==> src/rtl/id_ex_if.sv <==
// ID->EX stage handshake and payload bundle.
// The master modport is the decode/execute environment; the slave modport is the stage register.
interface id_ex_if #(
    parameter int unsigned DATA_W = 32,
    parameter int unsigned REG_W  = 6,
    parameter int unsigned OP_W   = 4,
    parameter int unsigned CTRL_W = 8
);
    logic              id_valid;
    logic              id_ready;
    logic [OP_W-1:0]   id_opcode;
    logic [CTRL_W-1:0] id_ctrl;
    logic [REG_W-1:0]  id_rd;
    logic [DATA_W-1:0] id_rs_data;
    logic [DATA_W-1:0] id_rt_data;
    logic [DATA_W-1:0] id_imm;
    logic              flush;
    logic              ex_ready;
    logic              ex_valid;
    logic [OP_W-1:0]   ex_opcode;
    logic [CTRL_W-1:0] ex_ctrl;
    logic [REG_W-1:0]  ex_rd;
    logic [DATA_W-1:0] ex_a;
    logic [DATA_W-1:0] ex_b;

    modport master (
        output id_valid, id_opcode, id_ctrl, id_rd, id_rs_data, id_rt_data, id_imm,
        output flush, ex_ready,
        input  id_ready, ex_valid, ex_opcode, ex_ctrl, ex_rd, ex_a, ex_b
    );

    modport slave (
        input  id_valid, id_opcode, id_ctrl, id_rd, id_rs_data, id_rt_data, id_imm,
        input  flush, ex_ready,
        output id_ready, ex_valid, ex_opcode, ex_ctrl, ex_rd, ex_a, ex_b
    );
endinterface

==> src/rtl/id_ex_buffer.sv <==
// ID->EX pipeline stage register with valid/ready handshake, flush and registered B-operand mux.
// Define IDEX_PERF_EN to build the saturating bubble-cycle counter on perf_bubbles.
module id_ex_buffer #(
    parameter int unsigned DATA_W = 32,
    parameter int unsigned REG_W  = 6,
    parameter int unsigned OP_W   = 4,
    parameter int unsigned CTRL_W = 8
) (
    input  logic        clk,
    input  logic        rst,
    id_ex_if.slave      bus,
    output logic [15:0] perf_bubbles
);
    logic              valid_q, valid_d;
    logic [OP_W-1:0]   opcode_q, opcode_d;
    logic [CTRL_W-1:0] ctrl_q, ctrl_d;
    logic [REG_W-1:0]  rd_q, rd_d;
    logic [DATA_W-1:0] a_q, a_d;
    logic [DATA_W-1:0] b_q, b_d;
    logic              ready;

    assign ready = bus.ex_ready | ~valid_q;

    always_comb begin
        valid_d  = valid_q;
        opcode_d = opcode_q;
        ctrl_d   = ctrl_q;
        rd_d     = rd_q;
        a_d      = a_q;
        b_d      = b_q;
        if (bus.flush) begin
            // Operand data is left in place; only the control side is squashed.
            valid_d  = 1'b0;
            opcode_d = '0;
            ctrl_d   = '0;
            rd_d     = '0;
        end else if (ready) begin
            valid_d = bus.id_valid;
            if (bus.id_valid) begin
                opcode_d = bus.id_opcode;
                ctrl_d   = bus.id_ctrl;
                rd_d     = bus.id_rd;
                a_d      = bus.id_rs_data;
                b_d      = bus.id_ctrl[0] ? bus.id_imm : bus.id_rt_data;
            end else begin
                ctrl_d = '0;
            end
        end
    end

    always_ff @(posedge clk) begin
        if (rst) begin
            valid_q  <= 1'b0;
            opcode_q <= '0;
            ctrl_q   <= '0;
            rd_q     <= '0;
            a_q      <= '0;
            b_q      <= '0;
        end else begin
            valid_q  <= valid_d;
            opcode_q <= opcode_d;
            ctrl_q   <= ctrl_d;
            rd_q     <= rd_d;
            a_q      <= a_d;
            b_q      <= b_d;
        end
    end

    assign bus.id_ready  = ready;
    assign bus.ex_valid  = valid_q;
    assign bus.ex_opcode = opcode_q;
    assign bus.ex_ctrl   = ctrl_q;
    assign bus.ex_rd     = rd_q;
    assign bus.ex_a      = a_q;
    assign bus.ex_b      = b_q;

`ifdef IDEX_PERF_EN
    logic [15:0] perf_q;

    always_ff @(posedge clk) begin
        if (rst) begin
            perf_q <= '0;
        end else if (!valid_d && perf_q != 16'hFFFF) begin
            perf_q <= perf_q + 16'd1;
        end
    end

    assign perf_bubbles = perf_q;
`else
    assign perf_bubbles = 16'h0000;
`endif
endmodule

==> src/flat_wrapper.sv <==
// flat-port wrapper written by rule: the top's interface ports become plain ports
module id_ex_buffer_flat 
#(
    parameter int unsigned DATA_W = 32,
    parameter int unsigned REG_W  = 6,
    parameter int unsigned OP_W   = 4,
    parameter int unsigned CTRL_W = 8
)
  (clk, rst, perf_bubbles, bus_id_valid, bus_id_opcode, bus_id_ctrl, bus_id_rd, bus_id_rs_data, bus_id_rt_data, bus_id_imm, bus_flush, bus_ex_ready, bus_id_ready, bus_ex_valid, bus_ex_opcode, bus_ex_ctrl, bus_ex_rd, bus_ex_a, bus_ex_b);
  id_ex_if #(.DATA_W(DATA_W), .REG_W(REG_W), .OP_W(OP_W), .CTRL_W(CTRL_W)) bus_i ();
  input  logic clk;
  input  logic rst;
  output logic [15:0] perf_bubbles;
  input wire logic [$bits(bus_i.id_valid)-1:0] bus_id_valid;
  input wire logic [$bits(bus_i.id_opcode)-1:0] bus_id_opcode;
  input wire logic [$bits(bus_i.id_ctrl)-1:0] bus_id_ctrl;
  input wire logic [$bits(bus_i.id_rd)-1:0] bus_id_rd;
  input wire logic [$bits(bus_i.id_rs_data)-1:0] bus_id_rs_data;
  input wire logic [$bits(bus_i.id_rt_data)-1:0] bus_id_rt_data;
  input wire logic [$bits(bus_i.id_imm)-1:0] bus_id_imm;
  input wire logic [$bits(bus_i.flush)-1:0] bus_flush;
  input wire logic [$bits(bus_i.ex_ready)-1:0] bus_ex_ready;
  output wire logic [$bits(bus_i.id_ready)-1:0] bus_id_ready;
  output wire logic [$bits(bus_i.ex_valid)-1:0] bus_ex_valid;
  output wire logic [$bits(bus_i.ex_opcode)-1:0] bus_ex_opcode;
  output wire logic [$bits(bus_i.ex_ctrl)-1:0] bus_ex_ctrl;
  output wire logic [$bits(bus_i.ex_rd)-1:0] bus_ex_rd;
  output wire logic [$bits(bus_i.ex_a)-1:0] bus_ex_a;
  output wire logic [$bits(bus_i.ex_b)-1:0] bus_ex_b;
  assign bus_i.id_valid = bus_id_valid;
  assign bus_i.id_opcode = bus_id_opcode;
  assign bus_i.id_ctrl = bus_id_ctrl;
  assign bus_i.id_rd = bus_id_rd;
  assign bus_i.id_rs_data = bus_id_rs_data;
  assign bus_i.id_rt_data = bus_id_rt_data;
  assign bus_i.id_imm = bus_id_imm;
  assign bus_i.flush = bus_flush;
  assign bus_i.ex_ready = bus_ex_ready;
  assign bus_id_ready = bus_i.id_ready;
  assign bus_ex_valid = bus_i.ex_valid;
  assign bus_ex_opcode = bus_i.ex_opcode;
  assign bus_ex_ctrl = bus_i.ex_ctrl;
  assign bus_ex_rd = bus_i.ex_rd;
  assign bus_ex_a = bus_i.ex_a;
  assign bus_ex_b = bus_i.ex_b;
  id_ex_buffer #(.DATA_W(DATA_W), .REG_W(REG_W), .OP_W(OP_W), .CTRL_W(CTRL_W)) u_core (.clk(clk), .rst(rst), .bus(bus_i), .perf_bubbles(perf_bubbles));
endmodule
==> config.mk <==
export PLATFORM = ihp-sg13g2
export DESIGN_NAME = id_ex_buffer_flat
export DESIGN_NICKNAME = d
export VERILOG_FILES = /design/src/rtl/id_ex_if.sv /design/src/rtl/id_ex_buffer.sv /design/src/flat_wrapper.sv
export SDC_FILE = /design/constraint.sdc
export NUM_CORES = 1
export LEC_CHECK = 0
export ABC_AREA = 1
export BUFFER_PORTS_ARGS = -buffer_cell sg13g2_buf_2
export CORE_AREA = 18 18 163 166
export CTS_CLUSTER_DIAMETER = 80
export DETAILED_ROUTE_END_ITERATION = 12
export DIE_AREA = 0 0 181 184
export PLACE_DENSITY = 0.7
export SLEW_MARGIN = 40
export SYNTH_ARGS = -nofsm -noshare
export SYNTH_HDL_FRONTEND = slang
export SYNTH_SLANG_ARGS = --single-unit
export TNS_END_PERCENT = 100
==> constraint.sdc <==
create_clock -name clk -period 0.8 [get_ports clk]
set_input_delay 0 -clock clk [delete_from_list [all_inputs] [get_ports clk]]
set_output_delay 0 -clock clk [all_outputs]
set_load 0.01 [all_outputs]
Word-level counts from Yosys, hierarchy flattened --
Cells that the tools add are included.
Word-level totals: logic and storage cells 14, register bits after elaboration 83, output and inout bits 100
Cells by class: bitwise gates (word level) 3, muxes and demuxes 2, reductions and logical operators 3
Operator list (count):
- $mux W32 | 1
- $mux W8 | 1
- $reduce_and A3 Y1 | 1
- $not A1 Y1 | 2
- $reduce_and A2 Y1 | 1
- $reduce_or A2 Y1 | 1
- $or A1 B1 Y1 | 1

Longest topological paths before layout --
Gate-level depths: netlist of run 1.
depth after elaboration 3, gate-level depth with buffers 9, mapped depth without buffers 6

Worst setup path before layout of run 1 --
Ideal clock, no wire load.
path type reg-to-reg, start reg u_core.valid_q, in the netlist u_core.bus.ex_valid, end reg u_core.b_q[0], in the netlist u_core.bus.ex_b[0], stages on the path, launching flop included 9, setup slack -56 ps, data required time 682 ps, arrival 739 ps, period minus slack after synthesis 856 ps, setup time 118 ps, path buffers 3, path through dfrbpq_1 > nand2_1 > buf_8 > nand2_2 > nor2_2 > buf_8 > buf_8 > nand2_1 > nor2b_1
Between the ends: cells in the longest elaborated chain, start to end 3
Ends and longest elaborated chain:
- start: declaration | line id_ex_buffer.sv:14 | logic valid_q, valid_d;
- start signal: assignment | line id_ex_buffer.sv:60 | valid_q <= valid_d;
- $not A1 Y1 | line id_ex_buffer.sv:22 | assign ready = bus.ex_ready | ~valid_q;
- $or A1 B1 Y1 | line id_ex_buffer.sv:22
- $reduce_and A3 Y1 (no source line)
- end signal: assignment | line id_ex_buffer.sv:58 | b_q <= '0;
- end signal: assignment | line id_ex_buffer.sv:65 | b_q <= b_d;
- end: declaration | line id_ex_buffer.sv:19 | logic [DATA_W-1:0] b_q, b_d;
Every way passes these cells. A chain may end at the register's enable or synchronous reset.

Worst setup path after layout of run 1 --
start reg u_core.valid_q, in the netlist u_core.bus.ex_valid, end reg u_core.a_q[26], in the netlist u_core.bus.ex_a[26]
Between the ends: cells in the longest elaborated chain, start to end 3
Ends and longest elaborated chain:
- $not A1 Y1 | line id_ex_buffer.sv:22
- $or A1 B1 Y1 | line id_ex_buffer.sv:22
- $reduce_and A3 Y1 (no source line)
- end signal: assignment | line id_ex_buffer.sv:57 | a_q <= '0;
- end signal: assignment | line id_ex_buffer.sv:64 | a_q <= a_d;
- end: declaration | line id_ex_buffer.sv:18 | logic [DATA_W-1:0] a_q, a_d;
Every way passes these cells.

==> metrics.txt, run 1 <==
gate count after technology mapping=622; maximum ir drop on the vdd rail=0.0241 V; flops & latches, synth=83; DIE AREA=33300 um2; cts bufs inserted=17; Core Footprint=20800 um2; post-detailed-route via-to-cell ratio=4.65; TritonCTS clock tree=built; signed area change from the synthesized netlist to the final layout=69.1%; Worst Max-Slew Pin Slew=0.170 ns; part of the cycle the worst path needs=117%; CP peak stage delay=0.19 ns; total overflow reported by the global router=0; max-cap check violation count=0; worst endpoint required time=0.96 ns; Netlist Area Pre-Place=8250 um2; critical path launch point=u_core.bus.ex_valid; library cell occupying the most area in the post-synthesis netlist=sg13g2_dfrbpq_1; number of iterations in the first detailed-routing pass=4; sum of Metal3 wire segment lengths after detailed routing=9.10 mm; Starting Density=39.8%; Worst Setup Path Type=reg -> reg; cell leakage power=0.544 uW; Final ANT Viol Nets=0; Min-Delay Path Depth=4; via count of the first global-routing pass=4961; Row Count=38; most frequent cells in the layout=sg13g2_buf_2 (223), sg13g2_nand2_1 (113), sg13g2_inv_1 (112); well-tap cell count=0; Critical-path top delay cell=sg13g2_dfrbpq_2; Setup-failing EPs final=80; number of max-fanout violations in the final report=1; highest fanout seen on the critical path=8; terminating pin of the worst hold path=u_core.bus.ex_b[20]; clock transition at the registers of the reported paths=0.03 ns; wire length of the first global-routing pass=33.6 mm; Final HPWL DP=16.4 mm; critical path data arrival time=1.10 ns; Max Clk Rate=1.07 GHz; cell count after placement=943; final max-slew violation count=0; DIE HEIGHT=184 um; # IOs=219; endpoints failing hold=0; routed wirelength normalized by instance count=21.5 um; number of input and output port buffers inserted=202; Worst Min Path Start=bus_id_imm[20]; run status=finished, violations left; Main synth FF type=sg13g2_dfrbpq_1; initial antenna violation count=0; CTS H-tree depth=4; library cells used by synthesis=18; number of cell instances on the worst register-to-register path=7; DRT iter0 DRCs=200; Critical R2R Capture=u_core.bus.ex_a[26]; sequential-to-total area share from yosys stat=49.3%; post-route core utilization=67.2%; violations in the final reports=max-fanout violations, negative setup slack; most common cell after layout, fill and taps aside=sg13g2_buf_2; start of the worst register-to-register path=u_core.bus.ex_valid; worst min path class=in -> reg; least setup slack across all paths after layout=-0.134 ns; setup slack of the worst register-to-register path=-0.13 ns; fin nets=1168; overall fraction of global-route tracks in use=8.92%; Power Dens Cells=869 nW/um2; ordered cell list for the critical path=nand2_2 > buf_8 > buf_4 > buf_1 > nand4_1 > nand2_1 > nor2_1; weighted congestion reported at the end of routability-driven placement=0.550; category of the worst setup path capture point=register; time the final worst path needs with I/O delays and setup=0.934 ns; share of Yosys cell area claimed by the top area cell type=49.3%; final routed wirelength across all metal layers=22.8 mm; Metal2 Routed Length=13.1 mm; Clock Root Buffer=sg13g2_buf_8; Die Span X=181 um; Setup Skew=0.00438 ns; largest net degree at the start of global routing=17; routed length on Metal4=572 um; Layout Cells excl Fill=1060; yosys warns=1; average cell area after synthesis=13.3 um2; buffers from clock root to sink, at most=2; Area contributors post-synth=sg13g2_dfrbpq_1 (49%), sg13g2_nand2_1 (13%), sg13g2_nor2_1 (10%), sg13g2_inv_1 (6.5%), sg13g2_a21oi_1 (4.5%); clock latency on the worst-skew pair=0.29 ns; critical path launch point type=register; clk sink count=83; vias=4926; DRC violation count after routing=0; Max-Slew Margin vs Limit=93.2%; count of inserted antenna diode cells=0; setup repair after global routing missed its margin=yes; proportion of layout cells with a drive suffix above 1=33.5%
## per-layer routing
layer / vias to the layer above / GRT usage, % / share of wire, %
Metal5: - / 0 / 0.035
Metal4: 3 / 0.328 / 2.5
Metal3: 90 / 13.0 / 40
Metal2: 2147 / 23.8 / 58
Metal1: 2686 / - / -
## worst max-delay path: cells and delay by family (launching register included)
family | cells | cell delay (ns)
buffers and inverters | 3 | 0.28
flip-flops | 1 | 0.19
AND/OR/NAND/NOR | 4 | 0.33
## metrics by stage
step / instance area, um2 / total power (uW) / setup slack, ns / setup TNS, ns / hold WS, ns
floorplan: 8960 / 6680 / -0.0394 / -1.66 / 0.108
global placement: 11100 / 7260 / -0.0338 / -0.670 / 0.172
detailed placement: 11100 / 7270 / -0.0618 / -1.88 / 0.178
CTS: 13400 / 12000 / -0.0779 / -3.20 / 0.000293
global route: 14000 / 12600 / -0.168 / -8.69 / 0.00736
finish: 14000 / 12100 / -0.134 / -4.54 / 0.0153
## cell usage after synthesis, types with 2 or more instances
cell,count
sg13g2_nand2_1,146
sg13g2_nor2_1,116
sg13g2_inv_1,99
sg13g2_dfrbpq_1,83
sg13g2_a21oi_1,41
sg13g2_buf_1,36
sg13g2_nand4_1,32
sg13g2_nor2b_1,32
sg13g2_nor3_1,10
sg13g2_buf_2,9
sg13g2_buf_8,9
sg13g2_buf_4,2
sg13g2_inv_2,2
## report_power, final
group          internal, uW  switching, uW
Clock                  3040           1390
Sequential             5920           85.0
Combinational           935            759
Total                  9890           2240
## state kept, by name, summed over array words and instances (netlist names)
name and flops:
u_core.bus.ex_ctrl 8, u_core.bus.ex_valid 1, u_core.bus.ex_opcode 4, u_core.bus.ex_rd 6, u_core.bus.ex_b 32, u_core.bus.ex_a 32
## logic make-up after synthesis
group	count (synthesis)	share of synthesized area, %
flip-flops	83	49.3
AO/OA/AOI/OAI	41	4.51
AND/OR/NAND/NOR	339	32.3
buffers and inverters	157	13.8
other	2	0.176
## worst max path at each step
stage	endpoint	slack, ns	depth (start not counted)
after detailed placement	u_core.bus.ex_a[21]	-0.06	7
after global routing	u_core.bus.ex_a[26]	-0.17	7
final	u_core.bus.ex_a[26]	-0.13	7
after CTS	u_core.bus.ex_b[7]	-0.08	7
after global placement	u_core.bus.ex_a[7]	-0.03	6
after floorplan	u_core.bus.ex_b[0]	-0.04	8
## what timing repair did
| item | CTS | global route |
|---|---|---|
| hold endpoints to repair | 73 | 0 |
| pin swaps | 0 | 23 |
| setup endpoints to repair | 72 | 82 |
| cloned | 0 | 0 |
| gates resized for setup | 22 | 93 |
| setup buffers | 1 | 4 |
| hold buffers | 82 | 0 |
## area by class of cell
type / count / area, um2
Tie cell: 99 / 719
Inverter: 101 / 557
Multi-Input combinational cell: 380 / 3330
Clock buffer: 17 / 749
Sequential cell: 83 / 4070
Clock inverter: 13 / 70.8
Timing Repair Buffer: 367 / 4460
Fill cell: 1056 / 6800
Power figures use the tool's default switching activity.
==> run 2: changes to the inputs <==
--- a/config.mk
+++ b/config.mk
@@ -11,7 +11,7 @@
 export CTS_CLUSTER_DIAMETER = 80
 export DETAILED_ROUTE_END_ITERATION = 12
 export DIE_AREA = 0 0 181 184
-export PLACE_DENSITY = 0.7
+export PLACE_DENSITY = 0.68
 export SLEW_MARGIN = 40
 export SYNTH_ARGS = -nofsm -noshare
 export SYNTH_HDL_FRONTEND = slang
==> constraint.sdc (replaced) <==
create_clock -name clk -period 1.2 [get_ports clk]
set_input_delay 0 -clock clk [delete_from_list [all_inputs] [get_ports clk]]
set_output_delay 0 -clock clk [all_outputs]
set_load 0.01 [all_outputs]
==> run 2 against run 1 <==
Net effect:
- the run ends with max-fanout violations unresolved
- die area did not move
- global-route usage down 0.22 points
- combinational power fell by 44%
- final cell count decreased by 1.2%
- worst hold slack lost 0.0054 ns
- routed wire length down 5.4%
- first-iteration DRC count rose by 0.50%
- clock-buffer cell count unchanged
- core utilization shrank 5.2 points
- critical path depth stayed put
- sequential power down 34%
- critical path type unchanged
==> metrics.txt, run 2 (same netlist as run 1, synthesis figures left out) <==
run status=finished, violations left; violations in the final reports=max-fanout violations; terminating pin of the worst hold path=u_core.bus.ex_a[18]; TritonCTS clock tree=built; storage element area=4070 um2 (about the same); most common cell after layout, fill and taps aside=sg13g2_buf_2; clk sink count=83 (unchanged); Total Power=7880 uW (-35%); Setup Skew=0.00737 ns (+0.00299 ns); routed wirelength normalized by instance count=20.6 um (-4.2%); clock transition at the registers of the reported paths=0.03 ns (about the same); largest net degree at the start of global routing=17 (unchanged); Layout Cells excl Fill=1047 (-1.2%); max-cap check violation count=0 (unchanged); well-tap cell count=0 (unchanged); Final ANT Viol Nets=0 (unchanged); worst endpoint required time=1.38 ns (+0.42 ns); buffers from clock root to sink, at most=2 (unchanged); final routed wirelength across all metal layers=21.6 mm (-5.4%); Worst Setup Path Type=reg -> reg; DRC violation count after routing=0 (unchanged); number of iterations in the first detailed-routing pass=4 (unchanged); count of inserted antenna diode cells=0 (unchanged); cell leakage power=0.580 uW (+6.7%); Max-Slew Margin vs Limit=92.5% (-0.71 points); CTS H-tree depth=4 (unchanged); part of the cycle the worst path needs=85.3% (-31 points); Worst Max-Slew Pin Slew=0.188 ns (+0.0179 ns); vias=4764 (-3.3%); time the final worst path needs with I/O delays and setup=1.02 ns (+0.0905 ns); Min-Delay Path Depth=5 (+1); cell count after placement=939 (-0.42%); worst min path class=in -> reg; most frequent cells in the layout=sg13g2_buf_2 (204), sg13g2_nand2_1 (145), sg13g2_nor2_1 (116); DIE AREA=33300 um2 (unchanged); fin nets=1155 (-1.1%); Die Span X=181 um (unchanged); initial antenna violation count=0 (unchanged); DIE HEIGHT=184 um (unchanged); total overflow reported by the global router=0 (unchanged); Row Count=38 (unchanged); CP peak stage delay=0.19 ns (about the same); Worst Min Path Start=bus_id_rs_data[18]; start of the worst register-to-register path=u_core.bus.ex_valid; cts bufs inserted=17 (unchanged); post-detailed-route via-to-cell ratio=4.55 (-2.1%); setup slack of the worst register-to-register path=0.18 ns (+0.31 ns); Critical-path top delay cell=sg13g2_dfrbpq_1; final max-slew violation count=0 (unchanged); post-route core utilization=62.0% (-5.2 points); Critical R2R Capture=u_core.bus.ex_b[28]; category of the worst setup path capture point=register; number of input and output port buffers inserted=202 (unchanged); final total negative setup slack=0 ns (+4.54 ns); Final HPWL DP=16.4 mm (-0.34%); endpoints failing hold=0 (unchanged); number of cell instances on the worst register-to-register path=7 (unchanged); weighted congestion reported at the end of routability-driven placement=0.571 (+3.8%); ordered cell list for the critical path=nand2_2 > nand2_2 > nor2_2 > buf_2 > buf_1 > nand2_1 > nor2b_1; Starting Density=39.8% (unchanged); Clock Root Buffer=sg13g2_buf_8; count of fill cells added during filler insertion=1130 (+7.0%); number of buffers inserted by post-CTS setup repair=0 (-1); signed area change from the synthesized netlist to the final layout=55.9%; area of the multi-input gates=3040 um2 (-8.8%); via count of the first global-routing pass=4830 (-2.6%); most prevalent standard cell on the critical path=sg13g2_nand2_2; critical path data arrival time=1.20 ns (+0.10 ns); Setup-failing EPs final=0 (-100%); DRT iter0 DRCs=201 (+0.50%); Power Dens Cells=613 nW/um2 (-30%); wire length of the first global-routing pass=32.9 mm (-2.0%); proportion of layout cells with a drive suffix above 1=21.8% (-12 points); Max Clk Rate=0.976 GHz (-8.8%); highest fanout seen on the critical path=8 (unchanged); clock latency on the worst-skew pair=0.29 ns (about the same); # IOs=219 (unchanged); critical path launch point type=register; number of max-fanout violations in the final report=1 (unchanged); maximum ir drop on the vdd rail=0.00913 V (-62%); setup repair after global routing missed its margin=no; Core Footprint=20800 um2 (unchanged); overall fraction of global-route tracks in use=8.70% (-0.22 points)
[run 2: cell types whose count changed in the layout (fill, tap and decap cells not counted), sizes merged]
cell,delta
buf,-9
dlygate4sd3,-4
[run 2: per-stage QoR]
step	hold WS (ns)	area (um2)	setup WS (ns)
floorplan	0.108	8960	0.344
global placement	0.173	10800	0.177
detailed placement	0.177	10800	0.111
CTS	0.00123	12800	0.101
global route	0.00579	12900	0.0646
finish	0.00990	12900	0.176
[run 2: what timing repair did]
item / in CTS / in global routing
resized for setup: 0 / 1
endpoints found under the hold margin: 69 / 1
endpoints found under the setup margin: 0 / 6
hold buffers: 77 / 1
[run 2: critical path: cells and delay by family (launching register included)]
kind	cells	cell delay [ns]
simple gates	5	0.40
flops	1	0.19
buf+inv	2	0.31
[run 2: worst max-delay path by stage]
stage / startpoint / end / slack (ns) / depth (start not counted)
3_5_place_dp: u_core.bus.ex_valid / u_core.bus.ex_b[15] / 0.11 / 8
6_report: u_core.bus.ex_valid / u_core.bus.ex_b[28] / 0.18 / 7
4_1_cts: u_core.bus.ex_valid / u_core.bus.ex_b[15] / 0.10 / 8
3_3_place_gp: u_core.bus.ex_valid / u_core.bus.ex_a[16] / 0.18 / 6
5_1_grt: u_core.bus.ex_valid / u_core.bus.ex_b[28] / 0.06 / 7
2_1_floorplan: u_core.bus.ex_valid / u_core.bus.ex_b[0] / 0.34 / 8
[run 2: layer usage]
layer	vias to the layer above	GRT usage (%)	wire length, um
Metal5	-	0	0
Metal4	0	0.205	823
Metal3	89	13.5	9450
Metal2	2012	22.3	11300
Metal1	2663	-	-
[run 2: cell type report]
type | count | area share, %
flip-flops and latches | 83 | 31.6
repair buffers | 354 | 28.5
multi-input cells | 380 | 23.6
clock buffers | 17 | 5.82
tie cells | 99 | 5.58
inverters | 101 | 4.30
clock inverters | 13 | 0.550
[run 2: power by group]
| part | total, uW | switching [uW] | internal [uW] |
|---|---|---|---|
| sequential | 3990 | 50.3 | 3940 |
| clock | 2950 | 922 | 2020 |
| combinational | 942 | 449 | 494 |
==> run 3: changes to the inputs <==
--- a/config.mk
+++ b/config.mk
@@ -5,13 +5,12 @@
 export SDC_FILE = /design/constraint.sdc
 export NUM_CORES = 1
 export LEC_CHECK = 0
-export ABC_AREA = 1
 export BUFFER_PORTS_ARGS = -buffer_cell sg13g2_buf_2
-export CORE_AREA = 18 18 163 166
+export CORE_AREA = 18 18 159 162
 export CTS_CLUSTER_DIAMETER = 80
 export DETAILED_ROUTE_END_ITERATION = 12
-export DIE_AREA = 0 0 181 184
-export PLACE_DENSITY = 0.68
+export DIE_AREA = 0 0 177 180
+export PLACE_DENSITY = 0.69
 export SLEW_MARGIN = 40
 export SYNTH_ARGS = -nofsm -noshare
 export SYNTH_HDL_FRONTEND = slang
==> run 3 against run 2 <==
Net effect:
- the flow still finishes with violations (max-fanout violations)
- clock power about the same
- worst hold slack better by 0.0071 ns
- clock skew up 0.0020 ns
- power down 2.5%
- synthesized cell count down 30%
- critical path depth down 2
- via count down 8.6%
- core utilization down 2.1 points
- critical endpoint is now bus_id_ready
==> metrics.txt, run 3 <==
storage element area=4070 um2 (unchanged); CP Buf/Inv Count=4 (+2); setup repair after global routing missed its margin=no; time the final worst path needs with I/O delays and setup=1.07 ns (+0.0459 ns); most frequent cells in the layout=sg13g2_buf_2 (209), sg13g2_a21oi_1 (83), sg13g2_dfrbpq_1 (83), sg13g2_tiehi (83), sg13g2_buf_1 (69); weighted congestion reported at the end of routability-driven placement=0.591 (+3.4%); area share of and/or/nand/nor cells after synthesis=14.5% (-18 points); Clock Root Buffer=sg13g2_buf_8; cell leakage power=0.580 uW (about the same); Worst Max-Slew Pin Slew=0.239 ns (+0.0511 ns); final routed wirelength across all metal layers=21.9 mm (+1.5%); wire length of the first global-routing pass=33.0 mm (+0.33%); overall fraction of global-route tracks in use=9.10% (+0.40 points); post-detailed-route via-to-cell ratio=5.24 (+15%); gate count after technology mapping=434 (-30%); library cells used by synthesis=18 (unchanged); clock latency on the worst-skew pair=0.30 ns (about the same); DRT iter0 DRCs=187 (-7.0%); category of the worst setup path capture point=output pin; Final HPWL DP=16.7 mm (+2.0%); Starting Density=39.7% (-0.043 points); proportion of layout cells with a drive suffix above 1=27.9% (+6.1 points); yosys warns=1 (unchanged); vias=4355 (-8.6%); average cell area after synthesis=18.0 um2 (+36%); area fraction in compound gates after synthesis=14.5% (+10 points); Max Clk Rate=0.934 GHz (-4.3%); most frequent cells after synthesis=sg13g2_a21oi_1 (83), sg13g2_dfrbpq_1 (83), sg13g2_nor3_1 (64), sg13g2_nand3_1 (50), sg13g2_o21ai_1 (42); Power Dens Cells=653 nW/um2 (+6.6%); total overflow reported by the global router=0 (unchanged); sum of Metal3 wire segment lengths after detailed routing=9.61 mm (+1.7%); run status=finished, violations left; number of iterations in the first detailed-routing pass=4 (unchanged); number of input and output port buffers inserted=202 (unchanged); share of cell area taken by muxes after synthesis=7.43% (+7.4 points); final max-slew violation count=0 (unchanged); highest fanout seen on the critical path=8 (unchanged); Area contributors post-synth=sg13g2_dfrbpq_1 (52%), sg13g2_a21oi_1 (9.6%), sg13g2_mux2_1 (7.4%), sg13g2_nor3_1 (7.4%), sg13g2_nand3_1 (5.8%); least setup slack across all paths after layout=0.130 ns (-0.0459 ns); share of Yosys cell area claimed by the top area cell type=52.0% (+2.8 points); buffers from clock root to sink, at most=2 (unchanged); Die Span X=177 um (-2.2%); max-cap check violation count=0 (unchanged); Final ANT Viol Nets=0 (unchanged); DRC violation count after routing=0 (unchanged); xor/xnor share of the synthesized area=0% (unchanged); most common cell after layout, fill and taps aside=sg13g2_buf_2; DIE HEIGHT=180 um (-2.2%); post-route core utilization=59.9% (-2.1 points); routed length on Metal4=400 um (-51%); CTS H-tree depth=4 (unchanged); cell class contributing the biggest share of worst-path delay=buffers and inverters; worst min path class=in -> reg; violations in the final reports=max-fanout violations; library cell occupying the most area in the post-synthesis netlist=sg13g2_dfrbpq_1; routed wirelength normalized by instance count=26.3 um (+28%); cts bufs inserted=17 (unchanged); CP peak stage delay=0.18 ns (about the same); # IOs=219 (unchanged); count of inserted antenna diode cells=0 (unchanged); TritonCTS clock tree=built; Max-Slew Margin vs Limit=90.5% (-2.0 points); post-place setup slack=0.125 ns (+0.0134 ns); Core Footprint=19700 um2 (-5.2%); Main synth FF type=sg13g2_dfrbpq_1; fin nets=939 (-19%); critical path data arrival time=1.07 ns (-0.13 ns); main combinational cell family by area after synthesis=simple AND/OR/NAND/NOR gates; Row Count=37 (-2.6%); critical path launch point type=register; via count of the first global-routing pass=4600 (-4.8%); ordered cell list for the critical path=nor2b_2 > inv_4 > buf_4 > buf_2 > buf_2; initial antenna violation count=0 (unchanged); well-tap cell count=0 (unchanged); largest net degree at the start of global routing=17 (unchanged); Setup-failing EPs final=0 (unchanged); endpoints failing hold=0 (unchanged); part of the cycle the worst path needs=89.2% (+3.8 points); number of max-fanout violations in the final report=1 (unchanged); sequential-to-total area share from yosys stat=52.0% (+2.8 points); most prevalent standard cell on the critical path=sg13g2_buf_2; signed area change from the synthesized netlist to the final layout=50.7%; worst endpoint required time=1.20 ns (-0.18 ns); count of fill cells added during filler insertion=1038 (-8.1%); Netlist Area Pre-Place=7810 um2 (-5.3%); clk sink count=83 (unchanged); clock transition at the registers of the reported paths=0.03 ns (about the same); area of the multi-input gates=2850 um2 (-6.2%); Critical-path top delay cell=sg13g2_dfrbpq_1; DIE AREA=31900 um2 (-4.3%); Setup Skew=0.00937 ns (+0.00201 ns); flops & latches, synth=83 (unchanged); Worst Setup Path Type=reg -> out; Metal2 Routed Length=11.9 mm (+5.1%); final total negative setup slack=0 ns (unchanged); maximum ir drop on the vdd rail=0.0166 V (+82%)
## run 3: through the flow
step	hold slack, ns	area [um2]	power [uW]	std cells
after floorplan	0.109	8520	4360	531
after global placement	0.178	10100	4630	746
after detailed placement	0.180	10100	4650	746
after CTS	0.00273	11800	7720	829
after global routing	0.00621	11800	7930	831
final	0.0170	11800	7690	831
## run 3: final timing paths
check,cells after the start,from,slack [ns],to
max,5,u_core.bus.ex_valid,0.13,bus_id_ready
min,4,bus_id_imm[27],0.02,u_core.bus.ex_b[27]
max reg2reg,5,u_core.bus.ex_valid,0.15,u_core.bus.ex_a[12]
min reg2reg,2,u_core.bus.ex_b[17],0.29,u_core.bus.ex_b[17]
## run 3: cell type report
type                    instances  share of cell area [%]
tie cells                      99                    6.10
clock inverters                13                   0.601
repair buffers                334                    28.1
clock buffers                  17                    6.36
multi-input cells             283                    24.2
inverters                       2                   0.139
flip-flops and latches         83                    34.5
## run 3: cells by family after synthesis
family	Yosys count
AOI/OAI and AO/OA	125
buffers and inverters	66
DFF	83
muxes	32
other	2
and+or+nand+nor	126
## run 3: repair_timing
action,CTS,global route
setup buffers,0,2
endpoints found under the setup margin,0,7
hold buffers,53,0
hold endpoints to repair,51,0
gates resized for setup,0,1
## run 3: worst min-delay path, stage by stage
cell and delay (ns):
sg13g2_buf_2 0.05, sg13g2_mux2_1 0.08, sg13g2_nor3_1 0.03, sg13g2_nor3_1 0.06
## run 3: power by group
part           switching [uW]  total [uW]  internal (uW)
sequential               47.9        3960           3910
clock                     921        2950           2030
combinational             374         782            408
total                    1340        7690           6340
## run 3: metal layers
layer / up-vias / track usage [%] / share of wire, %
Metal5: - / 0 / 0.064
Metal3: 76 / 14.2 / 44
Metal1: 2283 / - / -
Metal4: 2 / 0.152 / 1.8
Metal2: 1994 / 22.9 / 54
